--- config.mk ---
export PLATFORM = ihp-sg13g2
export DESIGN_NAME = mostra_sequencia
export DESIGN_NICKNAME = d
export VERILOG_FILES = /design/src/rtl/jogo_pkg.sv /design/src/rtl/contador_m.sv /design/src/rtl/mostra_sequencia.sv
export SDC_FILE = /design/constraint.sdc
export NUM_CORES = 1
export LEC_CHECK = 0
export BUFFER_PORTS_ARGS = -buffer_cell sg13g2_buf_2
export CORE_MARGIN = 24
export CORE_UTILIZATION = 50
export DETAILED_ROUTE_END_ITERATION = 10
export PLACE_DENSITY_LB_ADDON = 0.15
export SYNTH_ARGS = -nofsm -noshare
export SYNTH_HDL_FRONTEND = slang
export SYNTH_HIERARCHICAL = 1
export SYNTH_SLANG_ARGS = --single-unit
--- constraint.sdc ---
create_clock -name clock -period 1.52 [get_ports clock]
set_clock_uncertainty 0.2 [all_clocks]
set_input_delay 0 -clock clock [delete_from_list [all_inputs] [get_ports clock]]
set_output_delay 0 -clock clock [all_outputs]
set_load 0.03 [all_outputs]
--- src/rtl/jogo_pkg.sv ---
// Shared definitions for the jogo datapath blocks.
//   estado_t  : state encodings, also shown on the 7-seg debug display
//   LedsTodos : all-LEDs-on pattern shown during the echo phase
// Optional feature macro: MOSTRA_ECO_EN adds the StEco state.
package jogo_pkg;

    typedef enum logic [3:0] {
        StOcioso = 4'h0,
        StAcende = 4'h1,
        StApaga  = 4'h2,
`ifdef MOSTRA_ECO_EN
        StEco    = 4'h3,
`endif
        StFim    = 4'hF
    } estado_t;

    localparam logic [3:0] LedsTodos = 4'b1111;

endpackage

--- src/rtl/contador_m.sv ---
// Modulo-M up-counter used as a dwell timer.
// Ports:
//   clock, reset : clock and synchronous active-high reset
//   zera         : synchronous clear (has priority over conta)
//   conta        : count enable; wraps from M-1 to 0
//   q            : current count
//   fim          : high while q == M-1
module contador_m #(
    parameter int unsigned M = 4,
    parameter int unsigned W = (M > 1) ? $clog2(M) : 1
) (
    input  logic         clock,
    input  logic         reset,
    input  logic         zera,
    input  logic         conta,
    output logic [W-1:0] q,
    output logic         fim
);

    localparam logic [W-1:0] Ultimo = W'(M - 1);

    logic [W-1:0] q_q;

    always_ff @(posedge clock) begin
        if (reset) begin
            q_q <= '0;
        end else if (zera) begin
            q_q <= '0;
        end else if (conta) begin
            if (q_q == Ultimo) begin
                q_q <= '0;
            end else begin
                q_q <= q_q + 1'b1;
            end
        end
    end

    assign q   = q_q;
    assign fim = (q_q == Ultimo);

endmodule

--- src/rtl/mostra_sequencia.sv ---
// Plays the stored jogada sequence on the LEDs: entries 0..limite are each lit for
// T_ACESO cycles followed by T_APAGADO dark cycles, then pronto pulses for one cycle.
// Ports:
//   clock, reset  : clock and synchronous active-high reset
//   iniciar       : start request, only looked at while idle
//   limite        : last address to show, latched at start
//   dado_memoria  : jogada read from the ROM at endereco
//   endereco      : ROM read address
//   leds          : LED drive
//   mostrando     : high whenever not idle
//   pronto        : one-cycle end-of-sequence pulse
//   db_estado     : current state encoding for debug
// Optional feature macro: MOSTRA_ECO_EN appends an all-on echo of T_ACESO cycles.
module mostra_sequencia
    import jogo_pkg::*;
#(
    parameter int unsigned T_ACESO   = 1000,
    parameter int unsigned T_APAGADO = 500
) (
    input  logic       clock,
    input  logic       reset,
    input  logic       iniciar,
    input  logic [3:0] limite,
    input  logic [3:0] dado_memoria,
    output logic [3:0] endereco,
    output logic [3:0] leds,
    output logic       mostrando,
    output logic       pronto,
    output logic [3:0] db_estado
);

    localparam int unsigned TMax = (T_ACESO > T_APAGADO) ? T_ACESO : T_APAGADO;
    localparam int unsigned TW   = (TMax > 1) ? $clog2(TMax) : 1;

    localparam logic [TW-1:0] UltAceso   = TW'(T_ACESO - 1);
    localparam logic [TW-1:0] UltApagado = TW'(T_APAGADO - 1);

    estado_t       estado_q, estado_d;
    logic [3:0]    endereco_q, endereco_d;
    logic [3:0]    limite_q, limite_d;
    logic          zera_timer, conta_timer;
    logic [TW-1:0] timer_q;
    logic          timer_fim_unused;

    // One timer serves both phases; terminal counts are compared per state, so the
    // counter's own wrap flag is not needed.
    contador_m #(
        .M (TMax),
        .W (TW)
    ) u_timer (
        .clock (clock),
        .reset (reset),
        .zera  (zera_timer),
        .conta (conta_timer),
        .q     (timer_q),
        .fim   (timer_fim_unused)
    );

    // State register
    always_ff @(posedge clock) begin
        if (reset) begin
            estado_q   <= StOcioso;
            endereco_q <= '0;
            limite_q   <= '0;
        end else begin
            estado_q   <= estado_d;
            endereco_q <= endereco_d;
            limite_q   <= limite_d;
        end
    end

    // Next-state logic
    always_comb begin
        estado_d    = estado_q;
        endereco_d  = endereco_q;
        limite_d    = limite_q;
        zera_timer  = 1'b0;
        conta_timer = 1'b0;
        case (estado_q)
            StOcioso: begin
                if (iniciar) begin
                    limite_d   = limite;
                    endereco_d = '0;
                    zera_timer = 1'b1;
                    estado_d   = StAcende;
                end
            end
            StAcende: begin
                if (timer_q == UltAceso) begin
                    zera_timer = 1'b1;
                    estado_d   = StApaga;
                end else begin
                    conta_timer = 1'b1;
                end
            end
            StApaga: begin
                if (timer_q == UltApagado) begin
                    zera_timer = 1'b1;
                    // Stop on the last address so endereco never wraps past 15.
                    if (endereco_q == limite_q) begin
`ifdef MOSTRA_ECO_EN
                        estado_d = StEco;
`else
                        estado_d = StFim;
`endif
                    end else begin
                        endereco_d = endereco_q + 4'd1;
                        estado_d   = StAcende;
                    end
                end else begin
                    conta_timer = 1'b1;
                end
            end
`ifdef MOSTRA_ECO_EN
            StEco: begin
                if (timer_q == UltAceso) begin
                    zera_timer = 1'b1;
                    estado_d   = StFim;
                end else begin
                    conta_timer = 1'b1;
                end
            end
`endif
            StFim: begin
                estado_d = StOcioso;
            end
            default: begin
                estado_d = StOcioso;
            end
        endcase
    end

    // Moore outputs
    always_comb begin
        leds      = 4'b0000;
        pronto    = 1'b0;
        mostrando = (estado_q != StOcioso);
        case (estado_q)
            StAcende: leds = dado_memoria;
`ifdef MOSTRA_ECO_EN
            StEco:    leds = LedsTodos;
`endif
            StFim:    pronto = 1'b1;
            default:  ;
        endcase
    end

    assign endereco  = endereco_q;
    assign db_estado = estado_q;

endmodule

# Word level (Yosys, flattened, before mapping)
# Index checks and enable logic that the tools add are counted.
totals:
  ff_bits: 22
  out_inout_bits: 14
  word_cells: 42
  inputBits: 11
op_classes:
  add_sub_neg: 2
  n_eq_ne: 10
  n_reduce_logical: 7
  muxes: 19
op_table:
  columns: ["operator", "n"]
  rows:
  - ["2-to-1 mux 4 bit", 8]
  - ["case mux 4 bit (3 select lines)", 1]
  - ["adder 10 x 1 -> 10 bit, second input constant", 1]
  - ["== test 10 bit, second input constant", 1]
  - ["== test 10 x 9 -> 1 bit, second input constant", 1]
  - ["2-to-1 mux 10 bit", 1]
  - ["inequality test 2 bit, second input constant", 4]
  - ["case mux 4 bit (2 select lines)", 1]
  - ["2-to-1 mux 1 bit", 6]
  - ["adder 4 x 1 -> 4 bit, second input constant", 1]
  - ["== test 4 x 1 -> 1 bit, second input constant", 1]
  - ["== test 4 x 2 -> 1 bit, second input constant", 1]
  - ["== test 4 bit", 1]
  - ["== test 4 bit, second input constant", 1]
  - ["zero test 4 bit", 1]
  - ["AND reduction 4 bit", 1]
  - ["nonzero test 4 bit", 1]
  - ["case mux 1 bit (3 select lines)", 1]
  - ["AND reduction 3 bit", 1]
  - ["case mux 1 bit (2 select lines)", 1]
  - ["AND reduction 2 bit", 1]
  - ["nonzero test 2 bit", 1]
  - ["OR reduction 2 bit", 1]

# Longest topological paths before layout
# Gate-level depths: netlist of the first run.
logic_depth:
  word_depth: 4
  mapped_depth: 9
  ltp_nobuf: 8

# By module
# The synthesis of the first run kept the hierarchy.
modules_own_cells:
  columns: ["mod", "instances", "seq_area_each_um2", "cells_per_inst", "area_per_inst_um2"]
  rows:
  - ["mostra_sequencia", 1, 538.9, 88, 1280.9]
  - ["contador_m", 1, 489.9, 61, 1021.5]

# Worst setup path before layout of the first run
# Ideal clock, no wire load.
synth_timing:
  path_kind: "reg-to-reg"
  from: "reg estado_q[0] (netlist: db_estado[0])"
  to: "reg u_timer.q_q[7] (netlist: u_timer/q[7])"
  stages_incl_launch_ff: 10
  required_time_ps: 1182
  period_less_slack_ps: 1598
  setup_time_ps: 138
  path_buffers: 1
  setup_slack_ps: -78
  arrival_time_ps: 1260
  path_cell_list: "dfrbpq_1 -> nor2_1 -> nand2_2 -> a21oi_1 -> o21ai_1 -> inv_1 -> nand4_1 -> buf_2 -> or3_1 -> a221oi_1"
synth_between:
  elab_cells_between_ends: 6
  cone_classes: "2 x eq/ne; 2 x mux; 2 x reduce/logical"
synth_lines:
  columns: ["element", "line", "text"]
  rows:
  - ["start: declaration", "mostra_sequencia.sv:38", "estado_t estado_q, estado_d;"]
  - ["start signal: assignment", "mostra_sequencia.sv:62", "estado_q <= StOcioso;"]
  - ["start signal: assignment", "mostra_sequencia.sv:66", "estado_q <= estado_d;"]
  - ["== test 4 x 2 -> 1 bit or == test 4 x 1 -> 1 bit (tied branches)", "mostra_sequencia.sv:79", "case (estado_q)"]
  - ["case mux 1 bit (2 select lines) *", "mostra_sequencia.sv:79", null]
  - ["via conta_timer", "mostra_sequencia.sv:41", "logic zera_timer, conta_timer;"]
  - ["end signal: assignment", "contador_m.sv:33", "q_q <= q_q + 1'b1;"]
  - ["end: declaration", "contador_m.sv:22", "logic [W-1:0] q_q;"]
# Mark *: on every way through the listed nets, which the timed path passes. The rest lies on a longest branch.
# A chain may end at the register's enable or synchronous reset.

# Worst setup path in the final report of the first run
layout_timing:
  from: "reg u_timer.q_q[5] (netlist: u_timer/q[5])"
  to: "reg u_timer.q_q[4] (netlist: u_timer/q[4])"
layout_between:
  elab_cells_between_ends: 10
  cone_classes: "2 x eq/ne; 7 x mux; 1 x reduce/logical"
layout_lines:
  columns: ["element", "line"]
  rows:
  - ["== test 10 x 9 -> 1 bit or == test 10 bit (tied branches)", null]
  - ["2-to-1 mux 1 bit, on equally long branches", "mostra_sequencia.sv:97, mostra_sequencia.sv:89"]
  - ["case mux 1 bit (2 select lines) *", "mostra_sequencia.sv:79"]
  - ["via conta_timer", "mostra_sequencia.sv:41"]
# Marked as above.

==> results of run 1 <==
==> worst register-to-register path, stage delays in order, from the launching register on <==
cell and delay [ns]:
dfrbpq_1 0.20, nand3_1 0.11, nor4_2 0.22, nand4_1 0.17, o21ai_1 0.10, inv_2 0.06, nand4_1 0.07, buf_8 0.10
buf_1 0.07, o21ai_1 0.06, a21oi_1 0.10
==> sequential cells by signal, summed over array words and instances, names as in the netlist <==
register	flops
db_estado	3
u_timer/q	10
endereco	4
limite_q	4
==> layer usage <==
metal	wire, um	GRT usage, %	vias up
Metal4	285	0.478	0
Metal1	-	-	707
Metal5	0	0	-
Metal2	2710	13.1	646
Metal3	2310	7.99	45
==> power groups by stage <==
stage	registers, uW	logic, uW	clock network (uW)
finish	849	550	193
global route	852	601	221
CTS	847	464	199
detailed placement	861	430	0
global placement	859	417	0
floorplan	891	250	0
==> repair_timing <==
action | CTS | global route
endpoints found under the setup margin | 4 | 17
endpoints found under the hold margin | 15 | 0
gates resized for setup | 5 | 14
setup buffers | 5 | 17
hold buffers | 7 | 0
pin swaps | 3 | 15
==> worst max path at each step <==
stage	startpoint	end	slack (ns)	cells past startpoint
floorplan	db_estado[2]	u_timer/q[7]	0.007	9
global placement	u_timer/q[9]	u_timer/q[5]	0.0008	9
detailed placement	u_timer/q[9]	u_timer/q[5]	-0.05	9
CTS	u_timer/q[0]	u_timer/q[8]	-0.006	10
global route	u_timer/q[5]	u_timer/q[4]	-0.21	10
finish	u_timer/q[5]	u_timer/q[4]	-0.07	10
==> per-stage QoR <==
| stage | TNS (ns) | area (um^2) | instances | power (uW) | utilization, % |
|---|---|---|---|---|---|
| 2_1_floorplan | 0 | 2430 | 167 | 1140 | - |
| 3_3_place_gp | 0 | 2760 | 207 | 1280 | 64.0 |
| 3_5_place_dp | -0.103 | 2760 | 207 | 1290 | 64.0 |
| 4_1_cts | -0.00598 | 2990 | 227 | 1510 | 69.3 |
| 5_1_grt | -2.06 | 3170 | 241 | 1670 | 73.3 |
| 6_report | -0.473 | 3170 | 241 | 1590 | 73.3 |
==> layout make-up <==
type                    count  area, um^2
flip-flops and latches     21        1040
inverters                   7        39.9
clock buffers               5        45.4
fillers                   206        1150
multi-input cells         111        1210
clock inverters             3        16.3
repair buffers             73         670
tie cells                  21         152
==> impl_results.rst, run 1 <==
.. list-table::
   :header-rows: 1

   * - Metric
     - Value
   * - Total DRC errors in the routed layout
     - 0
   * - Sw frac
     - 29.4%
   * - Critical Path Sink Type
     - flip-flop
   * - GRT Total Usage
     - 5.22%
   * - Worst min-delay path class
     - input port to output port
   * - Max Fanout on Critical Path
     - 8
   * - Slew at the pin closest to its max-slew limit
     - 0.290 ns
   * - Worst slack after detailed placement
     - -0.0548 ns
   * - Pins over their fanout limit
     - 0
   * - Wire length of the first global-routing pass
     - 8.07 mm
   * - Detail-routed via count per cell
     - 5.80
   * - Sum of overflow across all layers after global routing
     - 0
   * - Die Area
     - 13400 um^2
   * - Clock Power Share
     - 12.1%
   * - Synth warn
     - 4
   * - Endpoint of the worst register-to-register path
     - u_timer/q[4]
   * - Max-cap violations
     - 0
   * - Largest net degree at the start of global routing
     - 9
   * - Switch Pwr
     - 468 uW
   * - Port Buffers
     - 24
   * - Well tap count
     - 0
   * - Count of cells along the worst hold path
     - 3
   * - Effective utilization at floorplan
     - 53.0%
   * - Comb pwr share
     - 34.5%
   * - Number of detailed-route iterations in the first pass
     - 4
   * - I/O pin cnt
     - 25
   * - Inserted Diodes
     - 0
   * - Post-DR wirelength/cell
     - 22.0 um
   * - Setup WS post-layout
     - -0.0733 ns
   * - Final min period
     - 1.59 ns
   * - Areal power density over the cells
     - 503 nW/um^2
   * - Vias in the first global route
     - 1342
   * - Number of antenna violations at the first check in global routing
     - 0
   * - Final hold violation count
     - 0
   * - Outcome
     - finished with violations
   * - Core area
     - 4320 um^2
   * - Clock root buffer
     - buf_2
   * - Share of layout cells above drive strength 1
     - 23.7%
   * - Critical register-to-register path startpoint
     - u_timer/q[5]
   * - Clock tree from TritonCTS
     - done
   * - Critical path buffers and inverters
     - 3
   * - Top cell family by delay on the critical path
     - simple AND/OR/NAND/NOR gates
   * - Classification of the worst setup path
     - flip-flop to flip-flop
   * - Count of routing violations after the opening detailed-route iteration
     - 67
   * - Headroom to the max-slew limit
     - 88.4%
   * - Number of nets with antenna violations after routing
     - 0
   * - Clock sink count
     - 21
   * - RSZ-0062 raised after global routing
     - true
   * - Logic depth of the worst register-to-register path
     - 10
   * - Achievable frequency
     - 628 MHz
   * - Worst hold start
     - dado_memoria[2]
   * - Commonest non-fill, non-tap cell in the layout
     - buf_1
   * - Mean cell area of the mapped netlist
     - 15.5 um^2
   * - H-tree depth reported by CTS
     - 2
   * - Maximum buffer depth of the clock tree
     - 2
   * - Worst-case hold path end point
     - leds[2]
   * - Number of nets at the end of the flow
     - 251
   * - Post-Synthesis Cells
     - 148
   * - Worst hold margin
     - 0.0252 ns
   * - Vias post-DR
     - 1398
   * - Static leakage
     - 0.0893 uW
   * - Largest stage delay, worst path
     - 0.22 ns
   * - Routability cong.
     - 0.530
   * - Standard-cell row count
     - 17
   * - Critical Path AT
     - 1.45 ns
   * - Total clock buffers created by CTS
     - 5
   * - Summed instance area of the synthesized netlist
     - 2290 um^2
   * - Launching element type of the critical path
     - flip-flop
   * - Internal power of the cells
     - 1120 uW
   * - Setup-failing EPs final
     - 9
   * - Worst-skew pair later-pin latency
     - 0.19 ns
   * - Highest-count cells in the layout ignoring fill and taps
     - 36 x buf_1, 34 x buf_2, 21 x tiehi
   * - Area added between synthesis and finish
     - 38.4%
   * - Final WL
     - 5.30 mm
   * - CP cell instances
     - nand3_1 > nor4_2 > nand4_1 > o21ai_1 > inv_2 > nand4_1 > buf_8 > buf_1 > o21ai_1 > a21oi_1
   * - Chip Width
     - 116 um
   * - Max VDD drop
     - 8370 uV
   * - Violated checks
     - negative setup slack
   * - Sequential Power Share
     - 53.3%
   * - Final Max Slew Viols
     - 0
   * - Vertical extent of the die
     - 116 um
   * - Post-route fraction of the period consumed by the critical path
     - 105%
   * - Max stage delay cell, worst path
     - nor4_2
   * - Critical Path RT
     - 1.38 ns
   * - Slack of the worst reg-to-reg path
     - -0.07 ns
   * - Clock transition time at the flip-flop clock pins of the worst setup and hold paths
     - 0.06 ns
   * - DP HPWL
     - 3.72 mm
(Power assumes the default switching activity.)
==> run 2: changes to the inputs <==
Settings changed: CORE_MARGIN 24 to unset.
==> run 2 against run 1 <==
The flow still finishes with violations (negative setup slack). First-iteration DRC count rose by 110%. Combinational power up 9.6%. Core utilization grew 0.80 points. Largest power group unchanged.
==> impl_results.rst, run 2 (synthesized netlist as in run 1, its figures left out) <==
.. list-table::
   :header-rows: 1

   * - Metric
     - Value
   * - Outcome
     - finished with violations
   * - Violated checks
     - negative setup slack
   * - Headroom to the max-slew limit
     - 88.8% (+0.39 points)
   * - Top cell family by delay on the critical path
     - simple AND/OR/NAND/NOR gates
   * - CP Depth
     - 10 (unchanged)
   * - Vertical extent of the die
     - 103 um (-11%)
   * - Metal2 wire length
     - 2.82 mm (+4.4%)
   * - Well tap count
     - 0 (unchanged)
   * - Detail-routed via count per cell
     - 5.78 (-0.40%)
   * - Worst Setup EP
     - endereco[2]
   * - Max VDD drop
     - 3250 uV (-61%)
   * - Endpoint of the worst register-to-register path
     - endereco[2]
   * - Post-route standard cell area excluding fillers
     - 3200 um^2 (+1.1%)
   * - Port Buffers
     - 24 (unchanged)
   * - Worst slack after detailed placement
     - -0.0578 ns (-0.00292 ns)
   * - Maximum buffer depth of the clock tree
     - 2 (unchanged)
   * - Total clock buffers created by CTS
     - 5 (unchanged)
   * - Final WL
     - 5.37 mm (+1.2%)
   * - Post-DR wirelength/cell
     - 22.1 um (+0.39%)
   * - Clock sink count
     - 21 (unchanged)
   * - Launching element type of the critical path
     - flip-flop
   * - Clock transition time at the flip-flop clock pins of the worst setup and hold paths
     - 0.07 ns (about the same)
   * - DP HPWL
     - 3.58 mm (-3.7%)
   * - Share of layout cells above drive strength 1
     - 25.5% (+1.9 points)
   * - Critical Path Sink Type
     - flip-flop
   * - Total DRC errors in the routed layout
     - 0 (unchanged)
   * - I/O pin cnt
     - 25 (unchanged)
   * - Max reg flops
     - 10 (unchanged)
   * - Critical Path RT
     - 1.41 ns (+0.03 ns)
   * - Clock tree from TritonCTS
     - done
   * - Number of nets with antenna violations after routing
     - 0 (unchanged)
   * - Worst-skew pair later-pin latency
     - 0.20 ns (about the same)
   * - Final hold violation count
     - 0 (unchanged)
   * - Final Max Slew Viols
     - 0 (unchanged)
   * - Worst setup path startpoint
     - u_timer/q[0]
   * - H-tree depth reported by CTS
     - 2 (unchanged)
   * - Number of placed instances, taps included
     - 206 (-0.48%)
   * - Number of detailed-route iterations in the first pass
     - 4 (unchanged)
   * - Highest-count cells in the layout ignoring fill and taps
     - 36 x buf_1, 35 x buf_2, 21 x tiehi
   * - Logic depth of the worst register-to-register path
     - 10 (unchanged)
   * - Vias in the first global route
     - 1311 (-2.3%)
   * - Slack of the worst reg-to-reg path
     - -0.08 ns (about the same)
   * - Sequential cell area
     - 1040 um^2 (unchanged)
   * - Worst min-delay path class
     - input port to output port
   * - Count of fill cells added during filler insertion
     - 196 (-4.9%)
   * - Wire length of the first global-routing pass
     - 8.06 mm (about the same)
   * - Final min period
     - 1.60 ns (+0.0102 ns)
   * - Areal power density over the cells
     - 516 nW/um^2 (+2.6%)
   * - GRT Total Usage
     - 6.91% (+1.7 points)
   * - Pins over their fanout limit
     - 0 (unchanged)
   * - CP cell instances
     - nand3_1 > nor4_2 > buf_2 > buf_1 > a22oi_1 > or2_2 > buf_1 > buf_1 > o21ai_1 > a21oi_1
   * - Max stage delay cell, worst path
     - nor4_2
   * - Setup-failing EPs final
     - 7 (-2)
   * - Standard-cell row count
     - 17 (unchanged)
   * - Vias post-DR
     - 1404 (+0.43%)
   * - Max-cap violations
     - 0 (unchanged)
   * - Die Area
     - 10500 um^2 (-21%)
   * - Number of nets at the end of the flow
     - 253 (+0.80%)
   * - Clock root buffer
     - buf_2
   * - Routability cong.
     - 0.540 (+1.9%)
   * - Critical path buffers and inverters
     - 4 (+1)
   * - Count of non-filler cells in the finished layout
     - 243 (+0.83%)
   * - Classification of the worst setup path
     - flip-flop to flip-flop
   * - Critical register-to-register path startpoint
     - u_timer/q[0]
   * - Largest net degree at the start of global routing
     - 9 (unchanged)
   * - Largest stage delay, worst path
     - 0.20 ns (-0.02 ns)
   * - Slew at the pin closest to its max-slew limit
     - 0.281 ns (-0.00978 ns)
   * - Static leakage
     - 0.0878 uW (-1.7%)
   * - Sum of overflow across all layers after global routing
     - 0 (unchanged)
   * - Max Fanout on Critical Path
     - 6 (-2)
   * - Combined area of the multi-input logic cells
     - 1210 um^2 (+0.15%)
   * - Critical Path AT
     - 1.49 ns (+0.04 ns)
   * - Setup WS post-layout
     - -0.0835 ns (-0.0102 ns)
   * - Library cell appearing most often on the critical path
     - buf_1
   * - Inserted Diodes
     - 0 (unchanged)
   * - Achievable frequency
     - 624 MHz (-0.64%)
   * - Count of routing violations after the opening detailed-route iteration
     - 141 (+110%)
   * - Core area
     - 4320 um^2 (unchanged)
   * - Commonest non-fill, non-tap cell in the layout
     - buf_1
   * - WL Metal4
     - 321 um (+13%)
   * - Detail Route Metal3 WL
     - 2.22 mm (-3.8%)
   * - Number of antenna violations at the first check in global routing
     - 0 (unchanged)
   * - Area added between synthesis and finish
     - 39.9%
   * - Area after detailed placement
     - 2760 um^2 (-0.20%)
   * - Chip Width
     - 103 um (-11%)
   * - Overall power consumption
     - 1650 uW (+3.7%)
   * - RSZ-0062 raised after global routing
     - true
   * - Post-route fraction of the period consumed by the critical path
     - 105% (+0.67 points)
   * - Effective utilization at floorplan
     - 53.0% (unchanged)
==> run 2: cell types whose count changed in the layout (fill, tap and decap cells not counted), sizes merged <==
cell / delta
buf: +2
==> run 2: worst min path at each step <==
| stage | cells past startpoint | slack [ns] | to | from |
|---|---|---|---|---|
| finish | 3 | 0.02 | leds[0] | dado_memoria[0] |
| global route | 3 | 0.03 | leds[0] | dado_memoria[0] |
| CTS | 3 | 0.02 | leds[0] | dado_memoria[0] |
| detailed placement | 2 | -0.04 | limite_q[2] | reset |
| global placement | 2 | -0.04 | limite_q[2] | reset |
| floorplan | 1 | -0.14 | db_estado[2] | reset |
==> run 2: layer usage <==
metal   vias up  share of wire [%]  track usage (%)
Metal4        0                6.0                0
Metal5        -                  0                0
Metal2      625                 53             18.7
Metal1      709                  -                -
Metal3       70                 41             10.1
==> run 2: timing repair <==
action | in CTS | in global routing
endpoints found under the hold margin | 14 | 0
hold buffers | 7 | 0
resized for setup | 4 | 21
setup endpoints to repair | 8 | 17
setup buffers | 12 | 16
pin swaps | 9 | 24
gates cloned | 0 | 0
==> run 2: layout make-up <==
type,count,area share (%)
flip-flops and latches,21,32.4
tie cells,21,4.76
clock buffers,5,1.42
inverters,7,1.25
repair buffers,75,21.9
multi-input cells,111,37.8
clock inverters,3,0.510
==> run 2: worst reg2reg max path: cells and delay by family (launching register included) <==
kind,cells,stage delay (ns)
buffers and inverters,4,0.36
AO/OA/AOI/OAI,3,0.24
AND/OR/NAND/NOR,3,0.50
flip-flops,1,0.19
==> run 2: power by group <==
| group | internal [uW] | switching (uW) |
|---|---|---|
| clock network | 71.8 | 126 |
| registers | 819 | 32.5 |
| logic | 265 | 338 |
==> run 2: through the flow <==
stage,hold slack [ns],utilization (%),setup TNS (ns)
global route,0.0274,74.1,-1.77
global placement,-0.0387,63.9,-0.0163
floorplan,-0.139,-,0
finish,0.0215,74.1,-0.361
CTS,0.0231,70.2,-0.0174
detailed placement,-0.0390,63.9,-0.117
==> run 3: changes to the inputs <==
Settings changed: BUFFER_PORTS_ARGS -buffer_cell sg13g2_buf_2 to unset, CORE_UTILIZATION 50 to 52, DONT_BUFFER_PORTS set to 1.
==> run 3 against run 2 <==
Largest cell class unchanged. The flow now finishes without violations. Register-to-register slack improved by 0.10 ns. Sequential share of layout area rose by 2.0 points. Combinational power fell by 16%. Critical path type unchanged. Global-route usage fell by 0.34 points. Core utilization fell by 2.9 points. Flip-flop and latch count did not move. Maximum frequency rose by 6.8%. Highest routed layer unchanged. Sequential power barely moved. Non-clock buffer count fell by 22. Cell area fell by 6.0%.
==> impl_results.rst, run 3 (synthesized netlist as in run 1, its figures left out) <==
.. list-table::
   :header-rows: 1

   * - Metric
     - Value
   * - Max-cap violations
     - 0 (unchanged)
   * - Achievable frequency
     - 666 MHz (+6.8%)
   * - Largest stage delay, worst path
     - 0.20 ns (about the same)
   * - Worst hold margin
     - 0.0917 ns (+0.0702 ns)
   * - Clock tree from TritonCTS
     - done
   * - WL Metal4
     - 190 um (-41%)
   * - Effective utilization at floorplan
     - 54.1% (+1.2 points)
   * - Top cell family by delay on the critical path
     - simple AND/OR/NAND/NOR gates
   * - Inserted Diodes
     - 0 (unchanged)
   * - Final TNS setup
     - 0 ns (+0.361 ns)
   * - Highest-count cells in the layout ignoring fill and taps
     - 36 x buf_1, 21 x tiehi, 17 x dfrbpq_1
   * - Worst min-delay path class
     - input port to flip-flop
   * - Outcome
     - finished clean
   * - Routability cong.
     - 0.502 (-7.0%)
   * - Vertical extent of the die
     - 101 um (-1.3%)
   * - RSZ-0062 raised after global routing
     - true
   * - Well tap count
     - 0 (unchanged)
   * - Core area
     - 4230 um^2 (-2.1%)
   * - Internal power of the cells
     - 1100 uW (-4.6%)
   * - Chip Width
     - 101 um (-1.3%)
   * - Number of detailed-route iterations in the first pass
     - 4 (unchanged)
   * - Sequential cell area
     - 1040 um^2 (unchanged)
   * - Metal2 wire length
     - 2.63 mm (-6.7%)
   * - Sequential Power Share
     - 54.7% (+3.2 points)
   * - Final WL
     - 4.90 mm (-8.6%)
   * - I/O pin cnt
     - 25 (unchanged)
   * - CP cell instances
     - nand3_1 > nor4_2 > nand4_1 > o21ai_1 > inv_2 > nand4_1 > buf_2 > nor3_2 > nor4_2
   * - Slack of the worst reg-to-reg path
     - 0.02 ns (+0.10 ns)
   * - Pins over their fanout limit
     - 0 (unchanged)
   * - Area added between synthesis and finish
     - 31.6%
   * - Largest net degree at the start of global routing
     - 13 (+4)
   * - Vias post-DR
     - 1303 (-7.2%)
   * - GRT Total Usage
     - 6.57% (-0.34 points)
   * - Clock sink count
     - 21 (unchanged)
   * - Worst slack after detailed placement
     - -0.0244 ns (+0.0334 ns)
   * - Count of fill cells added during filler insertion
     - 199 (+1.5%)
   * - Number of nets at the end of the flow
     - 231 (-8.7%)
   * - Count of routing violations after the opening detailed-route iteration
     - 118 (-16%)
   * - Maximum buffer depth of the clock tree
     - 2 (unchanged)
   * - Areal power density over the cells
     - 515 nW/um^2 (-0.16%)
   * - Comb pwr share
     - 32.6% (-3.9 points)
   * - Setup WS post-layout
     - 0.0185 ns (+0.102 ns)
   * - Wire length of the first global-routing pass
     - 7.60 mm (-5.8%)
   * - Layout Utilization
     - 71.2% (-2.9 points)
   * - Die Area
     - 10300 um^2 (-2.5%)
   * - Detail-routed via count per cell
     - 5.90 (+2.0%)
   * - Commonest non-fill, non-tap cell in the layout
     - buf_1
   * - Sw frac
     - 28.9% (-1.1 points)
   * - Sum of overflow across all layers after global routing
     - 0 (unchanged)
   * - Final hold violation count
     - 0 (unchanged)
   * - Max Fanout on Critical Path
     - 4 (-2)
   * - Port Buffers
     - 0 (-100%)
   * - Number of antenna violations at the first check in global routing
     - 0 (unchanged)
   * - Number of nets with antenna violations after routing
     - 0 (unchanged)
   * - Setup-failing EPs final
     - 0 (-7)
   * - Max stage delay cell, worst path
     - dfrbpq_1
   * - H-tree depth reported by CTS
     - 2 (unchanged)
   * - Slew at the pin closest to its max-slew limit
     - 0.350 ns (+0.0697 ns)
   * - Classification of the worst setup path
     - flip-flop to flip-flop
   * - Total DRC errors in the routed layout
     - 0 (unchanged)
   * - Critical path buffers and inverters
     - 2 (-2)
   * - Clock transition time at the flip-flop clock pins of the worst setup and hold paths
     - 0.07 ns (about the same)
   * - Static leakage
     - 0.0920 uW (+4.8%)
   * - Headroom to the max-slew limit
     - 86.0% (-2.8 points)
   * - Critical Path RT
     - 1.38 ns (-0.03 ns)
   * - Post-DR wirelength/cell
     - 22.2 um (+0.51%)
   * - Final Max Slew Viols
     - 0 (unchanged)
   * - Post-route fraction of the period consumed by the critical path
     - 98.8% (-6.7 points)
   * - Final min period
     - 1.50 ns (-0.102 ns)
   * - Max VDD drop
     - 4900 uV (+51%)
   * - Combined area of the multi-input logic cells
     - 1200 um^2 (-1.1%)
   * - Clock Power Share
     - 12.7% (+0.7 points)
   * - Overall power consumption
     - 1550 uW (-6.1%)
   * - Switch Pwr
     - 449 uW (-9.6%)
   * - Max reg flops
     - 10 (unchanged)
   * - Launching element type of the critical path
     - flip-flop
   * - Detail Route Metal3 WL
     - 2.08 mm (-6.4%)
   * - Vias in the first global route
     - 1206 (-8.0%)
   * - Share of layout cells above drive strength 1
     - 13.1% (-12 points)
   * - Standard-cell row count
     - 17 (unchanged)
   * - Critical Path AT
     - 1.36 ns (-0.13 ns)
   * - Clock root buffer
     - buf_2
   * - Worst-skew pair later-pin latency
     - 0.20 ns (about the same)
   * - Total clock buffers created by CTS
     - 5 (unchanged)
   * - DP HPWL
     - 3.28 mm (-8.4%)
   * - Critical Path Sink Type
     - flip-flop
## run 3: cell count changes in the layout (fill, tap and decap cells not counted), sizes merged
cell,previous run,this run
buf,74,47
dlygate4sd3,6,11
## run 3: power by group through the flow
stage | clock network (uW) | registers, uW | logic, uW
2_1_floorplan | 0 | 891 | 250
3_3_place_gp | 0 | 861 | 368
3_5_place_dp | 0 | 863 | 381
4_1_cts | 205 | 848 | 433
5_1_grt | 227 | 853 | 553
6_report | 196 | 849 | 506
## run 3: worst min-delay path: cells and delay by family
kind            cells  cell delay [ns]
buf+inv             1             0.36
compound gates      1             0.05
simple gates        1             0.04
## run 3: repair_timing
item / 4_1_cts / 5_1_grt
setup buffers: 4 / 9
pin swaps: 7 / 12
endpoints found under the hold margin: 25 / 0
endpoints found under the setup margin: 7 / 16
hold buffers: 11 / 0
gates resized for setup: 7 / 12
## run 3: area by class of cell
| type | count | area share, % |
|---|---|---|
| multi-input combinational | 111 | 39.7 |
| sequential | 21 | 34.4 |
| timing repair buffer | 53 | 17.4 |
| tie | 21 | 5.06 |
| clock buffer | 5 | 1.51 |
| inverter | 7 | 1.33 |
| clock inverter | 3 | 0.542 |
## run 3: worst paths after layout
path / startpoint / to / cells past startpoint
setup / recovery: u_timer/q[0] / u_timer/q[8] / 9
hold / removal: limite[1] / limite_q[1] / 3
setup reg to reg: u_timer/q[0] / u_timer/q[8] / 9
hold reg to reg: limite_q[0] / limite_q[0] / 2
## run 3: through the flow
step | instances | cell area [um^2]
finish | 221 | 3010
global route | 221 | 3010
CTS | 211 | 2860
detailed placement | 188 | 2570
global placement | 188 | 2570
floorplan | 167 | 2430
## run 3: per-layer routing
metal	vias to the layer above	global-route usage (%)	part of all wire [%]
Metal4	0	0.189	3.9
Metal2	607	17.5	54
Metal1	664	-	-
Metal5	-	0	0
Metal3	32	9.70	42
